## config.mk

```make
export PLATFORM = ihp-sg13g2
export DESIGN_NAME = multi_dev_bridge
export DESIGN_NICKNAME = d
export VERILOG_FILES = /design/src/rtl/multi_dev_bridge_pkg.sv /design/src/rtl/multi_dev_bridge_addr_decode.sv /design/src/rtl/multi_dev_bridge.sv
export SDC_FILE = /design/constraint.sdc
export NUM_CORES = 1
export LEC_CHECK = 0
export BUFFER_PORTS_ARGS = -buffer_cell sg13g2_buf_2
export CORE_AREA = 35 35 197 200
export CTS_BUF_LIST = sg13g2_buf_16
export DETAILED_ROUTE_END_ITERATION = 10
export DIE_AREA = 0 0 232 235
export PLACE_DENSITY = 0.75
export SLEW_MARGIN = 10
export SYNTH_ARGS = -nofsm -noshare
export SYNTH_HDL_FRONTEND = slang
export SYNTH_SLANG_ARGS = --single-unit
```

## constraint.sdc

```tcl
create_clock -name clk -period 3.5 [get_ports clk]
set_clock_uncertainty 0.1 [all_clocks]
set_input_delay 0.7 -clock clk [delete_from_list [all_inputs] [get_ports clk]]
set_output_delay 0.7 -clock clk [all_outputs]
set_load 0.005 [all_outputs]
```

## src/rtl/multi_dev_bridge_pkg.sv

```systemverilog
// Shared definitions for the multi-device system bridge: FSM state codes,
// the default bus-error read value and the default device address map.
package multi_dev_bridge_pkg;

  // Bridge FSM state encodings
  localparam logic [1:0] ST_IDLE = 2'd0;
  localparam logic [1:0] ST_BUSY = 2'd1;
  localparam logic [1:0] ST_RESP = 2'd2;

  // Read data returned on a decode miss or a device timeout
  localparam logic [31:0] ERR_DATA_DEF = 32'hDEAD_BEEF;

  // Default device windows: data memory plus three small I/O blocks
  localparam logic [31:0] AD_DM   = 32'h0000_0000;
  localparam logic [31:0] AD_T0   = 32'h0000_7F00;
  localparam logic [31:0] AD_T1   = 32'h0000_7F10;
  localparam logic [31:0] AD_UART = 32'h0000_7F20;

  localparam logic [31:0] MASK_DM = 32'hFFFF_C000;  // 16 KiB window
  localparam logic [31:0] MASK_IO = 32'hFFFF_FFF0;  // 16-byte register block

  // Packed tables, slot 0 in the LSBs
  localparam logic [127:0] DEV_BASE_DEF = {AD_UART, AD_T1, AD_T0, AD_DM};
  localparam logic [127:0] DEV_MASK_DEF = {MASK_IO, MASK_IO, MASK_IO, MASK_DM};

  // Width of the BUSY-state timeout counter
  localparam int TMO_W = 8;

endpackage

```

## src/rtl/multi_dev_bridge_addr_decode.sv

```systemverilog
// Address decoder for the multi-device bridge: per-slot base/mask compare
// followed by a lowest-index-wins priority encoder. Produces a one-hot
// select and a miss flag when no window matches.
module bridge_addr_decode #(
  parameter int                          N_DEV    = 4,
  parameter int                          ADDR_W   = 32,
  parameter logic [N_DEV*ADDR_W-1:0]     DEV_BASE = '0,
  parameter logic [N_DEV*ADDR_W-1:0]     DEV_MASK = '0
) (
  input  logic [ADDR_W-1:0] addr,
  output logic [N_DEV-1:0]  sel,
  output logic              miss
);

  // Scan slots from 0 upward; the first matching window claims the access
  always_comb begin
    // NOTE: every output gets a default before the loop so no path leaves it unassigned (no latch).
    sel  = '0;
    miss = 1'b1;
    for (int i = 0; i < N_DEV; i++) begin
      if (miss && ((addr & DEV_MASK[i*ADDR_W +: ADDR_W]) == DEV_BASE[i*ADDR_W +: ADDR_W])) begin
        sel[i] = 1'b1;
        miss   = 1'b0;
      end
    end
  end

endmodule

```

## src/rtl/multi_dev_bridge.sv

```systemverilog
// System bridge between the CPU data-memory port and N_DEV memory-mapped
// devices. A request is decoded in IDLE, held on the device bus in BUSY
// until the selected device acks, and reported to the CPU with a one-cycle
// cpu_ready pulse in RESP. Misses complete immediately with an error.
// Interrupt lines are registered once into a 6-bit vector for CP0.
//
// Optional feature macro: BRIDGE_TIMEOUT_EN -- when defined, a BUSY access
// with no ack for TIMEOUT cycles completes with a bus error.
module multi_dev_bridge
  import multi_dev_bridge_pkg::*;
#(
  parameter int                      N_DEV    = 4,
  parameter int                      DATA_W   = 32,
  parameter int                      ADDR_W   = 32,
  parameter logic [N_DEV*ADDR_W-1:0] DEV_BASE = DEV_BASE_DEF,
  parameter logic [N_DEV*ADDR_W-1:0] DEV_MASK = DEV_MASK_DEF,
  parameter int                      TIMEOUT  = 15,
  parameter logic [DATA_W-1:0]       ERR_DATA = ERR_DATA_DEF,
  parameter int                      N_IRQ    = 6
) (
  input  logic                    clk,
  input  logic                    reset,
  input  logic                    cpu_req,
  input  logic                    cpu_we,
  input  logic [ADDR_W-1:0]       cpu_addr,
  input  logic [DATA_W-1:0]       cpu_wdata,
  input  logic [DATA_W/8-1:0]     cpu_be,
  output logic [DATA_W-1:0]       cpu_rdata,
  output logic                    cpu_ready,
  output logic                    cpu_err,
  output logic [N_DEV-1:0]        dev_sel,
  output logic                    dev_we,
  output logic [ADDR_W-1:0]       dev_addr,
  output logic [DATA_W-1:0]       dev_wdata,
  output logic [DATA_W/8-1:0]     dev_be,
  input  logic [N_DEV*DATA_W-1:0] dev_rdata,
  input  logic [N_DEV-1:0]        dev_ack,
  input  logic [N_IRQ-1:0]        irq_in,
  output logic [5:0]              hw_int
);

  // Reject unsupported configurations at elaboration
  if (N_DEV < 1 || N_DEV > 8) begin : g_bad_n_dev
    $error("multi_dev_bridge: N_DEV must be 1..8");
  end
  if (TIMEOUT < 1 || TIMEOUT > 255) begin : g_bad_timeout
    $error("multi_dev_bridge: TIMEOUT must be 1..255");
  end
  if (N_IRQ < 1 || N_IRQ > 6) begin : g_bad_n_irq
    $error("multi_dev_bridge: N_IRQ must be 1..6");
  end

  logic [1:0]        state;
  logic [N_DEV-1:0]  dec_sel;
  logic              dec_miss;
  logic [DATA_W-1:0] sel_rdata;
  logic              sel_ack;

`ifdef BRIDGE_TIMEOUT_EN
  localparam logic [TMO_W-1:0] TMO_LAST = TMO_W'(TIMEOUT - 1);
  logic [TMO_W-1:0] tmo_cnt;
`endif

  bridge_addr_decode #(
    .N_DEV    (N_DEV),
    .ADDR_W   (ADDR_W),
    .DEV_BASE (DEV_BASE),
    .DEV_MASK (DEV_MASK)
  ) u_decode (
    .addr (cpu_addr),
    .sel  (dec_sel),
    .miss (dec_miss)
  );

  // Route the selected device's read data and ack; other slots are ignored
  always_comb begin
    sel_rdata = '0;
    for (int i = 0; i < N_DEV; i++) begin
      if (dev_sel[i]) sel_rdata = dev_rdata[i*DATA_W +: DATA_W];
    end
    sel_ack = |(dev_ack & dev_sel);
  end

  // Access FSM with registered CPU response and device-bus outputs
  always_ff @(posedge clk or posedge reset) begin
    if (reset) begin
      state     <= ST_IDLE;
      cpu_rdata <= '0;
      cpu_ready <= 1'b0;
      cpu_err   <= 1'b0;
      dev_sel   <= '0;
      dev_we    <= 1'b0;
      dev_addr  <= '0;
      dev_wdata <= '0;
      dev_be    <= '0;
`ifdef BRIDGE_TIMEOUT_EN
      tmo_cnt   <= '0;
`endif
    end else begin
      // NOTE: non-blocking assignments so every register updates from pre-edge values.
      case (state)
        ST_IDLE: begin
          cpu_ready <= 1'b0;
          cpu_err   <= 1'b0;
          if (cpu_req) begin
            if (!dec_miss) begin
              dev_sel   <= dec_sel;
              dev_we    <= cpu_we;
              dev_addr  <= {cpu_addr[ADDR_W-1:2], 2'b00};
              dev_wdata <= cpu_wdata;
              dev_be    <= cpu_be;
`ifdef BRIDGE_TIMEOUT_EN
              tmo_cnt   <= '0;
`endif
              state     <= ST_BUSY;
            end else begin
              // Unmapped address: answer straight away with a bus error
              cpu_ready <= 1'b1;
              cpu_err   <= 1'b1;
              cpu_rdata <= ERR_DATA;
              state     <= ST_RESP;
            end
          end
        end

        ST_BUSY: begin
          if (sel_ack) begin
            // An ack takes priority over a timeout landing in the same cycle
            cpu_rdata <= dev_we ? '0 : sel_rdata;
            cpu_err   <= 1'b0;
            cpu_ready <= 1'b1;
            dev_sel   <= '0;
            dev_we    <= 1'b0;
            state     <= ST_RESP;
          end
`ifdef BRIDGE_TIMEOUT_EN
          else if (tmo_cnt == TMO_LAST) begin
            cpu_rdata <= ERR_DATA;
            cpu_err   <= 1'b1;
            cpu_ready <= 1'b1;
            dev_sel   <= '0;
            dev_we    <= 1'b0;
            state     <= ST_RESP;
          end else begin
            tmo_cnt <= tmo_cnt + 1'b1;
          end
`endif
        end

        ST_RESP: begin
          // Single response cycle; cpu_rdata keeps its value afterwards
          cpu_ready <= 1'b0;
          cpu_err   <= 1'b0;
          state     <= ST_IDLE;
        end

        default: begin
          cpu_ready <= 1'b0;
          cpu_err   <= 1'b0;
          dev_sel   <= '0;
          dev_we    <= 1'b0;
          state     <= ST_IDLE;
        end
      endcase
    end
  end

  // One register stage on the interrupt lines; unused upper bits stay 0
  always_ff @(posedge clk or posedge reset) begin
    if (reset) hw_int <= '0;
    else       hw_int <= 6'(irq_in);
  end

endmodule

```

==> run metrics, run 1 <==
HP Start dev_addr[15]; drc violations 0; Worst Hold Slack 165.5 ps; CP startpoint kind input port; worst r2r src dev_sel[1]; PortBufs 318; PD cells roughly 290 nW/µm²; Ports 323; fin crit share 0.6055; root buf cell buf_16; CP Class input port to flip-flop; Nets 1195; TAP cells 0; worst-path fanout max 8; Max Cap Viol 0; RSZ-0062 raised after global routing false; Vias 5475; clock slew at reported path FFs about 20 ps; hold path depth 1; maximum clock frequency 471.9 MHz; Via density 5.486; clock sink total 113; vias in the first global route just under 6000; delay-heaviest family, CP simple AND/OR/NAND/NOR gates; total CTS buffers 49; reg2reg setup slack 1640 ps; finished layout cell area about 16000 µm²; clock buffer depth 3; max-fanout violation count 1; simple-gate share of the synthesized area 0.1561; worst-skew pair later-pin latency 280 ps; Mapped Cells 582; core area between 20000 and 30000 µm²; mux contribution to synthesized area 0.08996; Mean Syn Cell Area 17.68 µm²; CP arrival 2180 ps; Total GRT Usage 0.08280; outcome finished with violations; Finished Layout Cells 998; H-tree levels 5; CP max stage cell nand3_1; Post-CTS Setup Repair Bufs 0; Final Setup Violations 0; Seq/Total Area, Yosys 0.5382; DRT antenna net count 0; Post-Place Worst Slack about 1100 ps; global-route wire length before repair 48800 µm; fin. max-slew vios 0; Layout area overhead 51.62%; Initial Util 0.4006; largest stage delay on the critical path 320 ps; final setup TNS 0 ps; ant diodes 0; Lkg Pwr 773.2 nW; pin count of the biggest net entering global routing 17; XOR/XNOR share of the synthesized area 0; antenna violations before repair 0; power consumption roughly 4.5 mW; final hold violations 0; critical path depth in cells 8; VDD IR max 12.34 mV; worst hold path type flip-flop to flip-flop; synth warn 1; GRT Residual Overflow 0; Reg area 5536 µm²; CP Capture Point dev_wdata[17]; Core Rows 42; Avg WL per Cell about 35 µm; Synth Cell Area ~10000 µm²; reg2reg end cpu_rdata[15]; #FFs+latches synth approximately 110; complex-gate fraction of the synthesized area 0.1487; chip height roughly 240 µm; Worst Tran Pin Value 421.0 ps; Max transition margin 0.8321; post-synth cell types 27; Resize count post-CTS 0; post-DP HPWL 30030 µm; Fillers 1289; failing checks max-fanout violations; layout cell share with drive strength beyond 1 0.3758; Die Span X 232 µm; Worst Setup End Kind flip-flop; RD Place Congestion 0.6620; setup ws final 1381 ps; critical-path cell list buf_2 -> nor4_2 -> nand2_1 -> nor4_2 -> nand3_1 -> buf_1 -> buf_1 -> mux2_1; crit path from cpu_addr[20]; Worst Reg-to-Reg Cells 10; Post-CTS Hold Buffers 0; main combinational cell family by area after synthesis simple AND/OR/NAND/NOR gates; footprint of the multi-input gates between 4000 and 5000 µm²; initial detailed-routing violation count roughly 220; placed inst area 13290 µm²; Inst Count DP about 930; Pre-Repair DR Iteration Count 4; Final Util 0.6074; Routed WL 35190 µm; Final min period 2119 ps; Worst EP required 3560 ps; WP buf/inv 3; Die ar. 54520 µm²; TritonCTS clock tree done
==> placed cells by master, fill, tap and decap left out <==
cell / synthesis / final
buf_2: 7 / 319
dfrbpq_1: 113 / 113
buf_1: 32 / 80
nand2_1: 67 / 67
a21oi_1: 60 / 60
inv_1: 38 / 53
mux2_1: 51 / 51
buf_16: 1 / 49
o21ai_1: 40 / 40
a22oi_1: 35 / 35
nand2b_1: 28 / 28
nand3_1: 27 / 27
and2_1: 21 / 21
a21o_1: 10 / 10
nand3b_1: 8 / 8
a221oi_1: 8 / 8
nor2b_1: 8 / 8
nor4_2: 6 / 6
nor2_1: 6 / 6
or3_1: 2 / 2
nand4_1: 2 / 2
tielo: 1 / 2
nand2_2: 1 / 1
nor3_1: 1 / 1
and4_1: 1 / 1
==> metal layers <==
| layer | up-vias | track usage | routed length, µm |
|---|---|---|---|
| Metal1 | 2917 | - | - |
| Metal2 | 2470 | 0.1838 | 17010 |
| Metal3 | 86 | 0.1501 | 17720 |
| Metal4 | 2 | 0 | 448 |
| Metal5 | - | 0 | 3 |
==> synthesized netlist by cell type, drive strengths merged <==
cell type | number | area, µm²
a21o | 10 | 127.0
a21oi | 60 | 544.3
a221oi | 8 | 116.1
a22oi | 35 | 379.7
and2 | 21 | 190.5
and4 | 1 | 14.52
buf | 48 | 475.4
dfrbpq | 113 | 5536
inv | 38 | 206.8
mux2 | 51 | 925.3
nand2 | 68 | 497.1
nand2b | 28 | 254.0
nand3 | 27 | 244.9
nand3b | 8 | 101.6
nand4 | 2 | 21.77
nor2 | 6 | 43.55
nor2b | 8 | 72.58
nor3 | 1 | 9.072
nor4 | 6 | 130.6
o21ai | 40 | 362.9
or3 | 2 | 25.40
tielo | 1 | 7.258
==> cell type report <==
class                   count  share of cell area
flip-flops and latches    113              0.3549
multi-input cells         382              0.2604
repair buffers            399              0.2228
clock buffers              49              0.1425
inverters                  38             0.01326
clock inverters            15            0.005234
tie cells                   2           0.0009306
==> sequential cells by signal, summed over array words and instances, names as in the netlist <==
signal	cells
dev_addr	30
state	2
cpu_rdata	32
dev_we	1
dev_sel	4
hw_int	6
dev_wdata	32
cpu_err	1
dev_be	4
cpu_ready	1
==> how the worst min path moves through the flow <==
stage	to	slack [ps]
after floorplan	dev_addr[15]	160
after global placement	dev_addr[19]	160
after detailed placement	dev_addr[15]	160
after CTS	dev_addr[17]	170
after global routing	dev_addr[17]	180
final	dev_addr[15]	170
==> power breakdown <==
part / internal (mW) / total [mW] / switching, mW
Clock: 2.04 / 2.68 / 0.648
Sequential: 1.71 / 1.72 / 0.00166
Combinational: 0.0696 / 0.126 / 0.0562
==> logic make-up after synthesis <==
group	Yosys count
AOI/OAI and AO/OA	153
other	1
DFF	113
and+or+nand+nor	178
buffers and inverters	86
muxes	51
(Power assumes the default switching activity.)
==> run 2, diff against run 1 <==
Settings changed: PLACE_DENSITY 0.75 to 0.78.
Clock period 3.5 ns to 1.8 ns, I/O delays scaled along.
==> run metrics, run 2 (synthesis results as in run 1) <==
Initial Util 0.4006; Total GRT Usage 0.08146; Metal2 Usage GRT 0.1792; Ports between 300 and 400; finished layout cell area 15790 µm²; delay-heaviest family, CP buffers and inverters; TAP cells 0; maximum clock frequency 662.6 MHz; PD cells 557.3 nW/µm²; Fillers 1268; global-route wire length before repair ~48000 µm; Pre-Repair DR Iteration Count 4; H-tree levels 5; core area 25680 µm²; WL Metal3 between 15000 and 20000 µm; critical path depth in cells 3; clock buffer depth 3; clock sink total between 100 and 150; CP max stage cell dfrbpq_1; most common cell after layout, fill and taps aside buf_2; max-fanout violation count 1; Max transition margin 0.8364; critical-path cell list buf_1 -> buf_1 -> buf_2; chip height 235 µm; crit path from dev_sel[0]; Lkg Pwr just under 800 nW; fin crit share 0.8384; worst-path fanout max 7; vias in the first global route between 5000 and 6000; Max Cap Viol 0; clock slew at reported path FFs 20 ps; root buf cell buf_16; drc violations 0; failing checks max-fanout violations; Post-Place Worst Slack between 20 and 30 ps; Core Rows 42; placed inst area between 10000 and 15000 µm²; layer with the highest usage Metal2; Die ar. 54520 µm²; antenna violations before repair 0; DRT antenna net count 0; Worst EP required around 1300 ps; Vias 5482; grt Metal4 use 0; Final Util 0.6147; pin count of the biggest net entering global routing 17; RD Place Congestion 0.6558; GR Layer Usage Metal3 0.1489; Avg WL per Cell about 34 µm; worst-skew pair later-pin latency 280 ps; largest stage delay on the critical path about 260 ps; ant diodes 0; Layout area overhead 53.46%; layout cell share with drive strength beyond 1 0.3863; Worst Tran Pin Value 410.3 ps; reg2reg setup slack roughly 360 ps; Resize count post-CTS 0; RSZ-0062 raised after global routing false; reg2reg end dev_addr[14]; outcome finished with violations; Final min period 1509 ps; CP startpoint kind flip-flop; GRT Residual Overflow 0; worst r2r src state[1]; Post-CTS Hold Buffers 0; fin. max-slew vios 0; largest registers cpu_rdata: 32 flops, dev_wdata: 32 flops, dev_addr: 30 flops; Worst Reg-to-Reg Cells 7; post-DP HPWL around 29000 µm; initial detailed-routing violation count ~230; PortBufs around 320; WP buf/inv 3; worst hold path type input port to flip-flop; Die Span X 232 µm; setup ws final ~290 ps; Worst Setup End Kind primary output; final setup TNS 0 ps; CP Capture Point dev_sel[0]; Nets 1204; Routed WL 34470 µm; Final Setup Violations 0; CP Class flip-flop to primary output; TritonCTS clock tree done; VDD IR max approximately 5.6 mV; WL Metal2 16650 µm; final hold violations 0; Post-CTS Setup Repair Bufs 0; Crit path top cell by count buf_1; Metal4 wire len 406 µm; total CTS buffers 49; Via density roughly 5.4; CP arrival roughly 1100 ps; most frequent cells in the layout 324 x buf_2, 113 x dfrbpq_1, 76 x buf_1; HP Start irq_in[2]
==> run 2: cell types whose count changed in the layout (fill, tap and decap cells not counted) <==
cell / delta
buf_1: -4
inv_1: -1
buf_4: +2
buf_2: +5
inv_2: +1
buf_8: +6
==> run 2: worst min-delay path by stage <==
| stage | end | slack [ps] | cells after the start |
|---|---|---|---|
| global route | hw_int[2] | 40 | 1 |
| global placement | dev_addr[16] | 170 | 1 |
| detailed placement | dev_addr[29] | 160 | 1 |
| finish | hw_int[2] | 70 | 1 |
| floorplan | dev_addr[15] | 160 | 1 |
| CTS | hw_int[2] | 50 | 1 |
==> run 2: worst reg2reg max path, stage delays in order, from the launching register on <==
cell and delay, ps:
dfrbpq_1 210, inv_1 90, nand2_1 110, nor4_2 170, nand3_1 160, buf_4 150
buf_1 170, mux2_1 170
==> run 2: area by class of cell <==
cell class,count,area (µm²),area share
Clock buffer,49,2223,0.1408
Timing Repair Buffer,408,3661,0.2319
Sequential cell,113,5536,0.3506
Inverter,38,208.7,0.01322
Clock inverter,15,81.65,0.005172
Tie cell,2,14.52,0.0009194
Multi-Input combinational cell,382,4062,0.2573
==> run 2: metrics by stage <==
step                hold WS, ps  cells  total power, mW
finish                    67.07   1007            8.798
floorplan                 162.5    583            3.416
global placement          165.0    943            3.599
CTS                       49.99   1007            8.840
detailed placement        164.4    943            3.605
global route              39.31   1007            9.004
==> run 2: report_power, final <==
part	switching [mW]	internal, mW
clock	1.25	3.96
combinational	0.109	0.139
sequential	0.00318	3.33
total	1.37	7.43
==> run 2: per-layer routing <==
| layer | up-vias | share of wire |
|---|---|---|
| Metal1 | 2948 | - |
| Metal2 | 2439 | 0.48 |
| Metal3 | 95 | 0.51 |
| Metal4 | 0 | 0.012 |
| Metal5 | - | 0 |
